$ cat src/rtl/armleocpu_aclint_if.sv
// AXI4-Lite bus bundle between a bus master and the ACLINT register block.
`default_nettype none

interface armleocpu_aclint_if;
  logic [31:0] AXI_AWADDR;
  logic        AXI_AWVALID;
  logic        AXI_AWREADY;
  logic [31:0] AXI_WDATA;
  logic [3:0]  AXI_WSTRB;
  logic        AXI_WVALID;
  logic        AXI_WREADY;
  logic [1:0]  AXI_BRESP;
  logic        AXI_BVALID;
  logic        AXI_BREADY;
  logic [31:0] AXI_ARADDR;
  logic        AXI_ARVALID;
  logic        AXI_ARREADY;
  logic [31:0] AXI_RDATA;
  logic [1:0]  AXI_RRESP;
  logic        AXI_RVALID;
  logic        AXI_RREADY;

  modport master (
    output AXI_AWADDR, AXI_AWVALID, input AXI_AWREADY,
    output AXI_WDATA, AXI_WSTRB, AXI_WVALID, input AXI_WREADY,
    input AXI_BRESP, AXI_BVALID, output AXI_BREADY,
    output AXI_ARADDR, AXI_ARVALID, input AXI_ARREADY,
    input AXI_RDATA, AXI_RRESP, AXI_RVALID, output AXI_RREADY
  );

  modport slave (
    input AXI_AWADDR, AXI_AWVALID, output AXI_AWREADY,
    input AXI_WDATA, AXI_WSTRB, AXI_WVALID, output AXI_WREADY,
    output AXI_BRESP, AXI_BVALID, input AXI_BREADY,
    input AXI_ARADDR, AXI_ARVALID, output AXI_ARREADY,
    output AXI_RDATA, AXI_RRESP, AXI_RVALID, input AXI_RREADY
  );
endinterface

`default_nettype wire

$ cat src/rtl/armleocpu_aclint.sv
// ============================================================================
// Module  : armleocpu_aclint
// Purpose : ACLINT MSWI/SSWI/MTIMER block with a shared prescaled 64-bit mtime
//           and per-hart mtimecmp, behind an AXI4-Lite slave.
// Revision: 1.0 - initial release
// ============================================================================
`default_nettype none

module armleocpu_aclint #(
  parameter int HART_COUNT       = 8,
  parameter int HART_COUNT_WIDTH = 5,
  parameter int TICK_DIV         = 1,
  parameter int SSWI_ENABLE      = 1
) (
  input  wire                    clk,
  input  wire                    rst,
  armleocpu_aclint_if.slave      s_axi,
  output logic [HART_COUNT-1:0]  hart_swi,
  output logic [HART_COUNT-1:0]  hart_sswi,
  output logic [HART_COUNT-1:0]  hart_timeri
);

  localparam logic [1:0]  c_IDLE       = 2'd0;
  localparam logic [1:0]  c_WRESP      = 2'd1;
  localparam logic [1:0]  c_RRESP      = 2'd2;
  localparam logic [1:0]  c_KIND_MSIP  = 2'd0;
  localparam logic [1:0]  c_KIND_CMP   = 2'd1;
  localparam logic [1:0]  c_KIND_MTIME = 2'd2;
  localparam logic [1:0]  c_KIND_SSIP  = 2'd3;
  localparam logic [1:0]  c_OKAY       = 2'b00;
  localparam logic [1:0]  c_DECERR     = 2'b11;
  localparam logic [11:0] c_HART_LIMIT = 12'(HART_COUNT);
  localparam logic [15:0] c_DIV_LAST   = 16'(TICK_DIV - 1);

  typedef struct packed {
    logic                        ok;
    logic [1:0]                  kind;
    logic                        hi;
    logic [HART_COUNT_WIDTH-1:0] idx;
  } dec_t;

  // Region is selected by addr[15:14]; everything above 64 KiB is unmapped.
  function automatic dec_t decode(input logic [31:2] a);
    dec_t d;
    d = '0;
    if (a[31:16] == 16'h0) begin
      case (a[15:14])
        2'b00: begin
          d.kind = c_KIND_MSIP;
          d.idx  = a[2 +: HART_COUNT_WIDTH];
          d.ok   = (a[13:2] < c_HART_LIMIT);
        end
        2'b01: begin
          d.kind = c_KIND_CMP;
          d.idx  = a[3 +: HART_COUNT_WIDTH];
          d.hi   = a[2];
          d.ok   = ({1'b0, a[13:3]} < c_HART_LIMIT);
        end
        2'b10: begin
          d.kind = c_KIND_MTIME;
          d.hi   = a[2];
          d.ok   = (a[13:3] == 11'h7FF);
        end
        default: begin
          d.kind = c_KIND_SSIP;
          d.idx  = a[2 +: HART_COUNT_WIDTH];
          d.ok   = (SSWI_ENABLE != 0) && (a[13:2] < c_HART_LIMIT);
        end
      endcase
    end
    return d;
  endfunction

  function automatic logic [31:0] merge(input logic [31:0] old_v,
                                        input logic [31:0] new_v,
                                        input logic [3:0]  strb);
    logic [31:0] r;
    for (int b = 0; b < 4; b++) begin
      r[8*b +: 8] = strb[b] ? new_v[8*b +: 8] : old_v[8*b +: 8];
    end
    return r;
  endfunction

  logic [1:0]            r_state;
  logic                  r_bvalid;
  logic [1:0]            r_bresp;
  logic                  r_rvalid;
  logic [1:0]            r_rresp;
  logic [31:0]           r_rdata;
  logic [15:0]           r_presc;
  logic [63:0]           r_mtime;
  logic [63:0]           r_mtimecmp [HART_COUNT];
  logic [HART_COUNT-1:0] r_swi;
  logic [HART_COUNT-1:0] r_sswi;
  logic [HART_COUNT-1:0] r_timeri;

  dec_t                  w_wdec;
  dec_t                  w_rdec;
  logic                  w_wr_accept;
  logic                  w_rd_accept;
  logic                  w_wr_hit;
  logic                  w_tick;
  logic                  w_mtime_wr;
  logic [31:0]           w_rd_data;
  logic                  w_unused;

  assign w_wdec      = decode(s_axi.AXI_AWADDR[31:2]);
  assign w_rdec      = decode(s_axi.AXI_ARADDR[31:2]);
  assign w_unused    = ^{s_axi.AXI_AWADDR[1:0], s_axi.AXI_ARADDR[1:0]};
  assign w_wr_accept = (r_state == c_IDLE) && s_axi.AXI_AWVALID && s_axi.AXI_WVALID;
  assign w_rd_accept = (r_state == c_IDLE) && !(s_axi.AXI_AWVALID && s_axi.AXI_WVALID)
                       && s_axi.AXI_ARVALID;
  assign w_wr_hit    = w_wr_accept && w_wdec.ok;
  assign w_tick      = (r_presc == c_DIV_LAST);
  assign w_mtime_wr  = w_wr_hit && (w_wdec.kind == c_KIND_MTIME);

  assign s_axi.AXI_AWREADY = w_wr_accept;
  assign s_axi.AXI_WREADY  = w_wr_accept;
  assign s_axi.AXI_ARREADY = w_rd_accept;
  assign s_axi.AXI_BVALID  = r_bvalid;
  assign s_axi.AXI_BRESP   = r_bresp;
  assign s_axi.AXI_RVALID  = r_rvalid;
  assign s_axi.AXI_RRESP   = r_rresp;
  assign s_axi.AXI_RDATA   = r_rdata;

  assign hart_swi    = r_swi;
  assign hart_sswi   = (SSWI_ENABLE != 0) ? r_sswi : '0;
  assign hart_timeri = r_timeri;

  always_comb begin
    w_rd_data = '0;
    case (w_rdec.kind)
      c_KIND_MTIME: w_rd_data = w_rdec.hi ? r_mtime[63:32] : r_mtime[31:0];
      default: begin
        for (int h = 0; h < HART_COUNT; h++) begin
          if (w_rdec.idx == HART_COUNT_WIDTH'(h)) begin
            case (w_rdec.kind)
              c_KIND_MSIP: w_rd_data = {31'b0, r_swi[h]};
              c_KIND_SSIP: w_rd_data = {31'b0, r_sswi[h]};
              default:     w_rd_data = w_rdec.hi ? r_mtimecmp[h][63:32]
                                                 : r_mtimecmp[h][31:0];
            endcase
          end
        end
      end
    endcase
  end

  always_ff @(posedge clk or posedge rst) begin
    if (rst) begin
      r_state  <= c_IDLE;
      r_bvalid <= 1'b0;
      r_bresp  <= c_OKAY;
      r_rvalid <= 1'b0;
      r_rresp  <= c_OKAY;
      r_rdata  <= '0;
    end else begin
      case (r_state)
        c_IDLE: begin
          if (w_wr_accept) begin
            r_state  <= c_WRESP;
            r_bvalid <= 1'b1;
            r_bresp  <= w_wdec.ok ? c_OKAY : c_DECERR;
          end else if (w_rd_accept) begin
            r_state  <= c_RRESP;
            r_rvalid <= 1'b1;
            r_rresp  <= w_rdec.ok ? c_OKAY : c_DECERR;
            r_rdata  <= w_rdec.ok ? w_rd_data : 32'h0;
          end
        end
        c_WRESP: begin
          if (s_axi.AXI_BREADY) begin
            r_state  <= c_IDLE;
            r_bvalid <= 1'b0;
          end
        end
        c_RRESP: begin
          if (s_axi.AXI_RREADY) begin
            r_state  <= c_IDLE;
            r_rvalid <= 1'b0;
          end
        end
        default: r_state <= c_IDLE;
      endcase
    end
  end

  // A write to mtime overrides that cycle's increment; the prescaler is unaffected.
  always_ff @(posedge clk or posedge rst) begin
    if (rst) begin
      r_presc <= '0;
      r_mtime <= '0;
    end else begin
      r_presc <= w_tick ? 16'h0 : r_presc + 16'h1;
      if (w_mtime_wr) begin
        if (w_wdec.hi)
          r_mtime[63:32] <= merge(r_mtime[63:32], s_axi.AXI_WDATA, s_axi.AXI_WSTRB);
        else
          r_mtime[31:0]  <= merge(r_mtime[31:0], s_axi.AXI_WDATA, s_axi.AXI_WSTRB);
      end else if (w_tick) begin
        r_mtime <= r_mtime + 64'd1;
      end
    end
  end

  always_ff @(posedge clk or posedge rst) begin
    if (rst) begin
      for (int h = 0; h < HART_COUNT; h++) r_mtimecmp[h] <= '1;
      r_swi    <= '0;
      r_sswi   <= '0;
      r_timeri <= '0;
    end else begin
      for (int h = 0; h < HART_COUNT; h++) begin
        r_timeri[h] <= (r_mtime >= r_mtimecmp[h]);
        if (w_wr_hit && (w_wdec.idx == HART_COUNT_WIDTH'(h))) begin
          case (w_wdec.kind)
            c_KIND_MSIP: if (s_axi.AXI_WSTRB[0]) r_swi[h]  <= s_axi.AXI_WDATA[0];
            c_KIND_SSIP: if (s_axi.AXI_WSTRB[0]) r_sswi[h] <= s_axi.AXI_WDATA[0];
            c_KIND_CMP: begin
              if (w_wdec.hi)
                r_mtimecmp[h][63:32] <= merge(r_mtimecmp[h][63:32], s_axi.AXI_WDATA,
                                              s_axi.AXI_WSTRB);
              else
                r_mtimecmp[h][31:0]  <= merge(r_mtimecmp[h][31:0], s_axi.AXI_WDATA,
                                              s_axi.AXI_WSTRB);
            end
            default: ;
          endcase
        end
      end
    end
  end

endmodule

`default_nettype wire

$ cat src/flat_wrapper.sv
// flat-port wrapper written by rule: the top's interface ports become plain ports
module armleocpu_aclint_flat 
#(
  parameter int HART_COUNT       = 8,
  parameter int HART_COUNT_WIDTH = 5,
  parameter int TICK_DIV         = 1,
  parameter int SSWI_ENABLE      = 1
)
  (clk, rst, hart_swi, hart_sswi, hart_timeri, s_axi_AXI_AWADDR, s_axi_AXI_AWVALID, s_axi_AXI_AWREADY, s_axi_AXI_WDATA, s_axi_AXI_WSTRB, s_axi_AXI_WVALID, s_axi_AXI_WREADY, s_axi_AXI_BRESP, s_axi_AXI_BVALID, s_axi_AXI_BREADY, s_axi_AXI_ARADDR, s_axi_AXI_ARVALID, s_axi_AXI_ARREADY, s_axi_AXI_RDATA, s_axi_AXI_RRESP, s_axi_AXI_RVALID, s_axi_AXI_RREADY);
  armleocpu_aclint_if s_axi_i ();
  input  wire clk;
  input  wire rst;
  output logic [HART_COUNT-1:0] hart_swi;
  output logic [HART_COUNT-1:0] hart_sswi;
  output logic [HART_COUNT-1:0] hart_timeri;
  input wire logic [$bits(s_axi_i.AXI_AWADDR)-1:0] s_axi_AXI_AWADDR;
  input wire logic [$bits(s_axi_i.AXI_AWVALID)-1:0] s_axi_AXI_AWVALID;
  output wire logic [$bits(s_axi_i.AXI_AWREADY)-1:0] s_axi_AXI_AWREADY;
  input wire logic [$bits(s_axi_i.AXI_WDATA)-1:0] s_axi_AXI_WDATA;
  input wire logic [$bits(s_axi_i.AXI_WSTRB)-1:0] s_axi_AXI_WSTRB;
  input wire logic [$bits(s_axi_i.AXI_WVALID)-1:0] s_axi_AXI_WVALID;
  output wire logic [$bits(s_axi_i.AXI_WREADY)-1:0] s_axi_AXI_WREADY;
  output wire logic [$bits(s_axi_i.AXI_BRESP)-1:0] s_axi_AXI_BRESP;
  output wire logic [$bits(s_axi_i.AXI_BVALID)-1:0] s_axi_AXI_BVALID;
  input wire logic [$bits(s_axi_i.AXI_BREADY)-1:0] s_axi_AXI_BREADY;
  input wire logic [$bits(s_axi_i.AXI_ARADDR)-1:0] s_axi_AXI_ARADDR;
  input wire logic [$bits(s_axi_i.AXI_ARVALID)-1:0] s_axi_AXI_ARVALID;
  output wire logic [$bits(s_axi_i.AXI_ARREADY)-1:0] s_axi_AXI_ARREADY;
  output wire logic [$bits(s_axi_i.AXI_RDATA)-1:0] s_axi_AXI_RDATA;
  output wire logic [$bits(s_axi_i.AXI_RRESP)-1:0] s_axi_AXI_RRESP;
  output wire logic [$bits(s_axi_i.AXI_RVALID)-1:0] s_axi_AXI_RVALID;
  input wire logic [$bits(s_axi_i.AXI_RREADY)-1:0] s_axi_AXI_RREADY;
  assign s_axi_i.AXI_AWADDR = s_axi_AXI_AWADDR;
  assign s_axi_i.AXI_AWVALID = s_axi_AXI_AWVALID;
  assign s_axi_AXI_AWREADY = s_axi_i.AXI_AWREADY;
  assign s_axi_i.AXI_WDATA = s_axi_AXI_WDATA;
  assign s_axi_i.AXI_WSTRB = s_axi_AXI_WSTRB;
  assign s_axi_i.AXI_WVALID = s_axi_AXI_WVALID;
  assign s_axi_AXI_WREADY = s_axi_i.AXI_WREADY;
  assign s_axi_AXI_BRESP = s_axi_i.AXI_BRESP;
  assign s_axi_AXI_BVALID = s_axi_i.AXI_BVALID;
  assign s_axi_i.AXI_BREADY = s_axi_AXI_BREADY;
  assign s_axi_i.AXI_ARADDR = s_axi_AXI_ARADDR;
  assign s_axi_i.AXI_ARVALID = s_axi_AXI_ARVALID;
  assign s_axi_AXI_ARREADY = s_axi_i.AXI_ARREADY;
  assign s_axi_AXI_RDATA = s_axi_i.AXI_RDATA;
  assign s_axi_AXI_RRESP = s_axi_i.AXI_RRESP;
  assign s_axi_AXI_RVALID = s_axi_i.AXI_RVALID;
  assign s_axi_i.AXI_RREADY = s_axi_AXI_RREADY;
  armleocpu_aclint #(.HART_COUNT(HART_COUNT), .HART_COUNT_WIDTH(HART_COUNT_WIDTH), .TICK_DIV(TICK_DIV), .SSWI_ENABLE(SSWI_ENABLE)) u_core (.clk(clk), .rst(rst), .s_axi(s_axi_i), .hart_swi(hart_swi), .hart_sswi(hart_sswi), .hart_timeri(hart_timeri));
endmodule
$ cat config.mk
export PLATFORM = asap7
export DESIGN_NAME = armleocpu_aclint_flat
export DESIGN_NICKNAME = d
export VERILOG_FILES = /design/src/rtl/armleocpu_aclint_if.sv /design/src/rtl/armleocpu_aclint.sv /design/src/flat_wrapper.sv
export SDC_FILE = /design/constraint.sdc
export NUM_CORES = 2
export LEC_CHECK = 0
export BUFFER_PORTS_ARGS = -buffer_cell BUFx2_ASAP7_75t_R
export CAP_MARGIN = 15
export CELL_PAD_IN_SITES_DETAIL_PLACEMENT = 1
export CELL_PAD_IN_SITES_GLOBAL_PLACEMENT = 1
export CORE_UTILIZATION = 51
export CORNER = WC
export DETAILED_ROUTE_END_ITERATION = 16
export GPL_TIMING_DRIVEN = 0
export PLACE_DENSITY = 0.84
export SLEW_MARGIN = 20
export SYNTH_ARGS = -nofsm -noshare
export SYNTH_HDL_FRONTEND = slang
export SYNTH_SLANG_ARGS = --single-unit
export TNS_END_PERCENT = 1
$ cat constraint.sdc
# times in ps, capacitances in fF
create_clock -name clk -period 8280 [get_ports clk]
set_input_delay 1656 -clock clk [delete_from_list [all_inputs] [get_ports clk]]
set_output_delay 1656 -clock clk [all_outputs]
set_load 2 [all_outputs]
$ cat asap7_excerpts/config.mk
# From asap7/config.mk (excerpt)
# A value set with ?= is a default, which the design's own settings replace.
export DONT_USE_CELLS          = *x1p*_ASAP7* *xp*_ASAP7*
export DONT_USE_CELLS          += SDF* ICG*
export PLACE_DENSITY ?= 0.60
export MIN_ROUTING_LAYER       ?= M2
export MIN_CLK_ROUTING_LAYER   ?= M4
export MAX_ROUTING_LAYER       ?= M7
$ cat asap7_excerpts/tech.lef
# From asap7/lef/asap7_tech_1x_201209.lef (excerpt)
LAYER M1
  TYPE ROUTING ;
  DIRECTION VERTICAL ;
  PITCH 0.036 ;
  WIDTH 0.018 ;
END M1
LAYER M2
  TYPE ROUTING ;
  DIRECTION HORIZONTAL ;
  WIDTH 0.018 ;
  PITCH 0.045 0.036 ;
END M2
LAYER M3
  TYPE ROUTING ;
  DIRECTION VERTICAL ;
  PITCH 0.036 ;
  WIDTH 0.018 ;
END M3
LAYER M4
  TYPE ROUTING ;
  DIRECTION HORIZONTAL ;
  PITCH 0.048 ;
  WIDTH 0.024 ;
END M4
LAYER M5
  TYPE ROUTING ;
  DIRECTION VERTICAL ;
  PITCH 0.048 ;
  WIDTH 0.024 ;
END M5
LAYER M6
  TYPE ROUTING ;
  DIRECTION HORIZONTAL ;
  PITCH 0.064 ;
  WIDTH 0.032 ;
END M6
LAYER M7
  TYPE ROUTING ;
  DIRECTION VERTICAL ;
  PITCH 0.064 ;
  WIDTH 0.032 ;
  TYPE ROUTING ;
  DIRECTION VERTICAL ;
END M7
# From asap7/lef/asap7sc7p5t_28_R_1x_220121a.lef (excerpt)
SITE asap7sc7p5t
  CLASS CORE ;
  SIZE 0.054 BY 0.270 ;
END asap7sc7p5t
$ cat asap7_excerpts/setRC.tcl
# From asap7/setRC.tcl (excerpt)
# kohm/um and fF/um, for estimates until the routed wires are extracted.
set_layer_rc -layer M2 -resistance 4.62311E-02 -capacitance 1.84542E-01
set_layer_rc -layer M3 -resistance 3.63251E-02 -capacitance 1.53955E-01
set_layer_rc -layer M4 -resistance 2.03083E-02 -capacitance 1.89434E-01
set_layer_rc -layer M5 -resistance 1.93005E-02 -capacitance 1.71593E-01
set_layer_rc -layer M6 -resistance 1.18619E-02 -capacitance 1.76146E-01
set_layer_rc -layer M7 -resistance 1.25311E-02 -capacitance 1.47030E-01
set_wire_rc -signal -resistance 3.23151E-02 -capacitance 1.73323E-01
set_wire_rc -clock -resistance 5.13971E-02 -capacitance 1.44549E-01
$ cat asap7_excerpts/cells.lib
/* An excerpt, not the whole library; the values are those that the flow read. Cells: for some kinds
   of gate, the type with the most total area after synthesis. Some cells of the worst setup path
   after layout are included. Some of that path's arcs have their delay table, with only the index
   points near the path's slews and loads. Where several tables fit an arc's edges, the slowest sets
   its delay; tables that set no delay on this path are left out. The other tables are samples, cut
   to their first index points. Units and nominal conditions, the same in each file, are given once.
   Everything else is left out. */
/* asap7/lib/NLDM/asap7sc7p5t_AO_RVT_SS_nldm_211120.lib.gz */
library (asap7sc7p5t_AO_RVT_SS_nldm_211120) {
  delay_model : table_lookup;
  capacitive_load_unit (1,ff);
  leakage_power_unit : "1pW";
  time_unit : "1ps";
  voltage_unit : "1V";
  nom_temperature : 100;
  nom_voltage : 0.63;
  operating_conditions (PVT_0P63V_100C) {
    process : 1;
    temperature : 100;
    voltage : 0.63;
  }
  lu_table_template (delay_template_7x7_x1) {
    variable_1 : input_net_transition;
    variable_2 : total_output_net_capacitance;
  }
  cell (AO21x1_ASAP7_75t_R) {
    area : 0.08748;
    pin (Y) {
      direction : output;
      function : "(A1 * A2) + (B)";
      max_capacitance : 46.08;
      timing () {
        related_pin : "B";
        timing_sense : positive_unate;
        timing_type : combinational;
        when : "(!A1 * A2)";
        cell_fall (delay_template_7x7_x1) {
          index_1 ("10, 20");
          index_2 ("2.88, 5.76");
          values ( \
            "45.1118, 59.6041", \
            "47.4676, 61.9615" \
          );
        }
      }
    }
    pin (A1) {
      direction : input;
      capacitance : 0.514506;
    }
    pin (A2) {
      direction : input;
      capacitance : 0.528252;
    }
    pin (B) {
      direction : input;
      capacitance : 0.529141;
    }
  }
}
/* asap7/lib/NLDM/asap7sc7p5t_INVBUF_RVT_SS_nldm_220122.lib.gz */
library (asap7sc7p5t_INVBUF_RVT_SS_nldm_211120) {
  lu_table_template (delay_template_7x7_x1) {
    variable_1 : input_net_transition;
    variable_2 : total_output_net_capacitance;
  }
  cell (BUFx2_ASAP7_75t_R) {
    area : 0.0729;
    pin (Y) {
      direction : output;
      function : "A";
      max_capacitance : 92.16;
      timing () {
        related_pin : "A";
        timing_sense : positive_unate;
        timing_type : combinational;
        cell_rise (delay_template_7x7_x1) {
          index_1 ("5, 10, 20, 40, 80, 160, 320");
          index_2 ("1.44, 2.88, 5.76, 11.52, 23.04");
          values ( \
            "24.4071, 29.7048, 39.3654, 58.0474, 95.0163", \
            "26.3042, 31.6256, 41.1868, 59.9505, 96.839", \
            "29.897, 35.1704, 44.8399, 63.53, 100.531", \
            "36.702, 41.9959, 51.6744, 70.2806, 107.291", \
            "46.8935, 52.3365, 62.1418, 80.8792, 117.768", \
            "60.9308, 66.7068, 76.5867, 95.437, 132.318", \
            "79.8397, 86.3696, 96.8407, 115.442, 152.355" \
          );
        }
      }
    }
    pin (A) {
      direction : input;
      capacitance : 0.5065;
    }
  }
  cell (INVx1_ASAP7_75t_R) {
    area : 0.04374;
    pin (Y) {
      direction : output;
      function : "!A";
      max_capacitance : 46.08;
      timing () {
        related_pin : "A";
        timing_sense : negative_unate;
        timing_type : combinational;
        cell_rise (delay_template_7x7_x1) {
          index_1 ("40, 80");
          index_2 ("5.76, 11.52, 23.04");
          values ( \
            "55.3468, 92.0173, 165.379", \
            "70.5385, 107.323, 180.453" \
          );
        }
        cell_fall (delay_template_7x7_x1) {
          index_1 ("10, 20, 40");
          index_2 ("0.72, 1.44");
          values ( \
            "10.0385, 13.475", \
            "13.3213, 17.2632", \
            "17.9629, 23.5335" \
          );
        }
      }
    }
    pin (A) {
      direction : input;
      capacitance : 0.578766;
    }
  }
}
/* asap7/lib/NLDM/asap7sc7p5t_OA_RVT_SS_nldm_211120.lib.gz */
library (asap7sc7p5t_OA_RVT_SS_nldm_211120) {
  power_lut_template (power_template_7x7_x1) {
    variable_1 : input_transition_time;
    variable_2 : total_output_net_capacitance;
  }
  cell (OA21x2_ASAP7_75t_R) {
    area : 0.10206;
    leakage_power () {
      value : 2495.68;
    }
    pin (Y) {
      direction : output;
      function : "(A1 * B) + (A2 * B)";
      max_capacitance : 92.16;
      internal_power () {
        related_pin : "B";
        when : "(!A1 * A2)";
        rise_power (power_template_7x7_x1) {
          index_1 ("5, 10, 20");
          index_2 ("1.44, 2.88");
          values ( \
            "0.137654, 0.143701", \
            "0.135728, 0.141562", \
            "0.132475, 0.137758" \
          );
        }
      }
    }
    pin (A1) {
      direction : input;
      capacitance : 0.513005;
    }
    pin (A2) {
      direction : input;
      capacitance : 0.542924;
    }
    pin (B) {
      direction : input;
      capacitance : 0.531608;
    }
  }
}
/* asap7/lib/NLDM/asap7sc7p5t_SEQ_RVT_SS_nldm_220123.lib */
library (asap7sc7p5t_SEQ_RVT_SS_nldm_220123) {
  power_lut_template (passive_power_template_7x1) {
    variable_1 : input_transition_time;
  }
  cell (DFFASRHQNx1_ASAP7_75t_R) {
    area : 0.37908;
    leakage_power () {
      value : 4004.39;
    }
    pin (QN) {
      direction : output;
      function : "IQN";
      max_capacitance : 46.08;
    }
    pin (CLK) {
      direction : input;
      capacitance : 0.433982;
      internal_power () {
        when : "(!D * !RESETN * !SETN * !QN)";
        rise_power (passive_power_template_7x1) {
          index_1 ("5, 10");
          values ( \
            "0.212268, 0.210696" \
          );
        }
      }
    }
    pin (D) {
      direction : input;
      capacitance : 0.527811;
    }
    pin (RESETN) {
      direction : input;
      capacitance : 0.704025;
    }
    pin (SETN) {
      direction : input;
      capacitance : 1.02641;
    }
    ff (IQN,IQNN) {
      clear : "!SETN";
      clocked_on : "CLK";
      next_state : "!D";
      preset : "!RESETN";
    }
  }
}
/* asap7/lib/NLDM/asap7sc7p5t_SIMPLE_RVT_SS_nldm_211120.lib.gz */
library (asap7sc7p5t_SIMPLE_RVT_SS_nldm_211120) {
  lu_table_template (delay_template_7x7_x1) {
    variable_1 : input_net_transition;
    variable_2 : total_output_net_capacitance;
  }
  cell (NAND2x1_ASAP7_75t_R) {
    area : 0.08748;
    leakage_power () {
      value : 1019.9;
    }
    pin (Y) {
      direction : output;
      function : "(!A) + (!B)";
      max_capacitance : 46.08;
    }
    pin (A) {
      direction : input;
      capacitance : 0.924899;
    }
    pin (B) {
      direction : input;
      capacitance : 0.924444;
    }
  }
  cell (OR3x1_ASAP7_75t_R) {
    area : 0.08748;
    pin (Y) {
      direction : output;
      function : "(A) + (B) + (C)";
      max_capacitance : 46.08;
      timing () {
        related_pin : "C";
        timing_sense : positive_unate;
        timing_type : combinational;
        cell_fall (delay_template_7x7_x1) {
          index_1 ("5, 10, 20");
          index_2 ("0.72, 1.44");
          values ( \
            "43.1336, 48.6578", \
            "44.2832, 49.8127", \
            "46.2898, 51.8108" \
          );
        }
      }
    }
    pin (A) {
      direction : input;
      capacitance : 0.549179;
    }
    pin (B) {
      direction : input;
      capacitance : 0.510903;
    }
    pin (C) {
      direction : input;
      capacitance : 0.511424;
    }
  }
}
# The excerpt's cells in the synthesized netlist
[synth_cells_by_type]
columns = ["lib_cell", "count", "area_um2"]
rows = [
  ["DFFASRHQNx1", 654, 247.918],
  ["OA21x2", 653, 66.645],
  ["NAND2x1", 603, 52.750],
  ["AO21x1", 431, 37.704],
  ["BUFx2", 436, 31.784],
  ["OR3x1", 205, 17.933],
  ["INVx1", 284, 12.422],
  ["types not in the excerpt (35)", 1875, 231.866],
  ["all cells", 5141, 699.024],
]

# Worst setup path after layout, arc by arc
# With extracted wires. A load is pins plus wire; the timer also models wire resistance, so a delay can differ from the table's value at that load.
[layout_launch]
path_kind = "in2out"
input_arrival_ps = 1656.0
[layout_path_arcs]
columns = ["lib_cell", "arc", "edges", "wire_delay_in_ps", "input_slew_ps", "fanout", "output_load_fF", "cell_delay_ps", "out_arrival_ps"]
rows = [
  ["BUFx2", "A->Y", "rise->rise", 0.0, 0.1, 1, 0.65, 19.6, 1675.7],
  ["INVx1", "A->Y", "rise->fall", 0.1, 11.2, 1, 0.56, 9.6, 1685.4],
  ["OR3x1", "C->Y", "fall->fall", 0.0, 9.0, 1, 0.71, 44.0, 1729.4],
  ["AO21x1", "B->Y", "fall->fall", 0.1, 18.5, 4, 5.64, 59.9, 1789.4],
  ["INVx1", "A->Y", "fall->rise", 2.3, 66.9, 8, 15.81, 127.1, 1918.7],
  ["BUFx2", "A->Y", "rise->rise", 4.1, 243.4, 10, 20.22, 131.4, 2054.3],
  ["BUFx2", "A->Y", "rise->rise", 4.5, 160.6, 1, 2.15, 63.8, 2122.5],
]
[layout_path_end]
arrival_ps = 2122.7
required_ps = 6624.0
slack_ps = 4501.3

==> results_dict.tcl <==
set metrics [dict create \
    overflow 0 \
    ys_types 42 \
    n_antenna_cell 0 \
    crit_path_top_delay_cell "BUFx2" \
    synth_ff_type "DFFASRHQNx1" \
    dieArea_mm2 0.00152 \
    p_clk_share_pct 43.4 \
    top_layer "M7" \
    die_w_um 39.0 \
    drt-m2-wl_um 8160 \
    final_cells 6387 \
    drive_gt1_share_pct 39.1 \
    cts_resized 0 \
    dr_total_vias 64700 \
    p_per_area_mw_per_mm2 177 \
    area_growth_pct 10.9 \
    fill_cells 9696 \
    multi_input_area_um2 406 \
    final_antenna_net_count 0 \
    syn_area_per_cell_um2 0.136 \
    critical_path_arrival_ps 2123 \
    maxCapViolations 0 \
    dr_wl_m4_um 6210 \
    critical_path_class "primary input to primary output" \
    wl_per_cell_um 4.92 \
    start_util_pct 51.5 \
    synth-seq-cells 654 \
    synthTopCellsByArea "DFFASRHQNx1 (35%), OA21x2 (9.5%), NAND2x1 (7.5%)" \
    root_buffer "BUFx8" \
    layout_min_cycle_time_ps 3779 \
    ys_seq_area_share_pct 35.5 \
    setup_tns_ps 0 \
    crit_chain "BUFx2, INVx1, OR3x1, AO21x1, INVx1, BUFx2, BUFx2" \
    ys_warn_count 1 \
    grt_pass1_vias 53800 \
    startpoint_type "primary input" \
    register_area_um2 248 \
    outcome "completed" \
    cts_made_buffers 41 \
    seq_power_share_pct 42.6 \
    p_int_mw 0.0886 \
    combPwrFrac_pct 14.0 \
    tightest_slew_ps 244 \
    remaining_drc_errors 0 \
    place_worst_setup_slack_ps 4534 \
    portBuffers 142 \
    core_mm2 0.00136 \
    synth_area_leader_cell "DFFASRHQNx1" \
    p_sw_mw 0.0379 \
    gp_congestion 0.757 \
    viasPerCell 10.1 \
    peakVddDrop_uv 189 \
    clkTransAtPathRegs_ps 24 \
    insertion_delay_ps 157 \
    fmax_ghz 0.265 \
    layout_setup_ws_ps 4501 \
    cts_tree "built" \
    cp-end-kind "primary output" \
    cts_setup_buffers 0 \
    synth_cells 5141 \
    ioPinCount 172 \
    drtIter0Drc 2410 \
    final_cell_mix "DFFASRHQNx1 (654), TIEHIx1 (654), OA21x2 (653), NAND2x1 (603), BUFx2 (583)" \
    cpMostUsedCell "BUFx2" \
    fin_util_pct 57.1 \
    grt_max_degree 29 \
    skew_ps 18.7 \
    crit_required_ps 6624 \
    holdWs_ps 84.6 \
    clockBufferDepth 3 \
    cts_hold_buf 0 \
    m3_length_um 13700 \
    dp_hpwl_um 23500 \
    post-synth-top-area-fraction_pct 35.5 \
    netSwitchingFraction_pct 27.7 \
    slew_viol_final 0 \
    synthArstFlopShare_pct 100 \
    period_share_pct 45.6 \
    p_leak_nw 10500 \
    cp_max_fo 10 \
    num_rows 136 \
    dp.cells 6310 \
    htree_levels 2 \
    track_usage_pct 23.7 \
    rsz0062_at_grt "false" \
    cp_slowest_stage_delay_ps 131 \
    fin_nets 6121 \
    hold_path.class "flop to flop" \
    slew_headroom_pct 23.9 \
    setup_viol 0 \
    routed_wl_um 31400 \
    dr.pass1.iters 8 \
    grt_pass1_wl_um 41100 \
    die_height_um 39.0 \
    mappedNetlistArea_um2 699 \
    clock_sinks 654 \
    hold_violations 0 \
]
-- critical path, delay by kind of cell --
kind	cells	cell delay, ps
simple gates	1	44
buf+inv	5	352
compound gates	1	60
-- layout make-up --
class                   count  area share [%]
multi-input cells        3759            52.4
flip-flops and latches    654            32.0
plain buffers             443            4.18
tie cells                 654            3.69
repair buffers            177            2.65
clock buffers              52            1.83
inverters                 284            1.61
well taps                 341            1.28
clock inverters            23           0.365
-- synth_stat cells, types with 2 or more instances --
master       number
OA222x2          46
OA33x2            5
INVx1           284
DFFASRHQNx1     654
NAND2x1         603
OA211x2         190
AO21x1          431
OAI22x1          32
AOI22x1          84
AO32x1           65
OA31x2            9
XNOR2x2         208
AOI221x1          5
NOR2x1           78
NOR3x1            2
AO22x1          161
OR3x1           205
OA21x2          653
AND4x1           54
OAI21x1         117
AOI21x1          47
AO222x2          21
OA22x2           37
NOR2x2            4
AND5x1           15
OR4x1            44
OR5x1            16
XOR2x2           31
AO211x2           3
MAJx2           122
BUFx2           436
NAND3x1           3
BUFx3             7
OR2x2            84
AND2x2          247
AO221x1          73
AND3x1           50
AOI211x1          8
OA221x2           4
-- final timing paths --
kind,startpoint,endpoint,slack [ps],depth (start not counted)
setup / recovery,s_axi_AXI_ARVALID,s_axi_AXI_ARREADY,4501,7
setup reg to reg,u_core.r_state[1],u_core.r_mtimecmp[359],7364,13
hold / removal,u_core.s_axi.AXI_RDATA[17],u_core.s_axi.AXI_RDATA[17],85,1
hold reg to reg,u_core.s_axi.AXI_RDATA[17],u_core.s_axi.AXI_RDATA[17],85,1
min in group asynchronous,rst,u_core.r_mtimecmp[250],1509,2
max in group asynchronous,rst,u_core.r_mtimecmp[495],6227,11
-- flip-flops by register name, summed over array words and instances (netlist names), 2 cells and up --
signal / count
u_core.r_mtimecmp: 512
u_core.r_mtime: 64
u_core.s_axi.AXI_RDATA: 32
u_core.r_presc: 16
u_core.hart_sswi: 8
u_core.hart_swi: 8
u_core.hart_timeri: 8
u_core.r_state: 2
-- power by group through the flow --
stage | Clock (mW) | Combinational (mW) | Sequential, mW
floorplan | 0 | 0.0141 | 0.0600
global placement | 0 | 0.0173 | 0.0601
detailed placement | 0 | 0.0188 | 0.0596
CTS | 0.0585 | 0.0188 | 0.0583
global route | 0.0608 | 0.0195 | 0.0583
finish | 0.0595 | 0.0192 | 0.0583
-- metal layers --
metal / GRT usage, % / up-vias
M6: 1.23 / 29
M7: 0.821 / -
M4: 14.4 / 1693
M1: - / 19500
M5: 12.9 / 240
M3: 43.9 / 8080
M2: 45.6 / 35200
-- through the flow --
step	power [mW]	area (µm²)
finish	0.137	775
global route	0.139	775
CTS	0.136	775
detailed placement	0.0784	758
global placement	0.0774	748
floorplan	0.0740	728
-- kinds of logic (layout without fill, tap and decap cells) --
logic type | Yosys count | after routing | share of synthesized area (%)
AO/OA/AOI/OAI | 1992 | 1992 | 32.3
AND/OR/NAND/NOR | 1406 | 1406 | 18.0
buffers and inverters | 727 | 979 | 6.41
flip-flops | 654 | 654 | 35.5
XOR/XNOR | 239 | 239 | 5.48
adder cells (fa/ha/maj) | 122 | 122 | 2.29
other | 1 | 654 | 0.00626
Power figures use the tool's default switching activity.
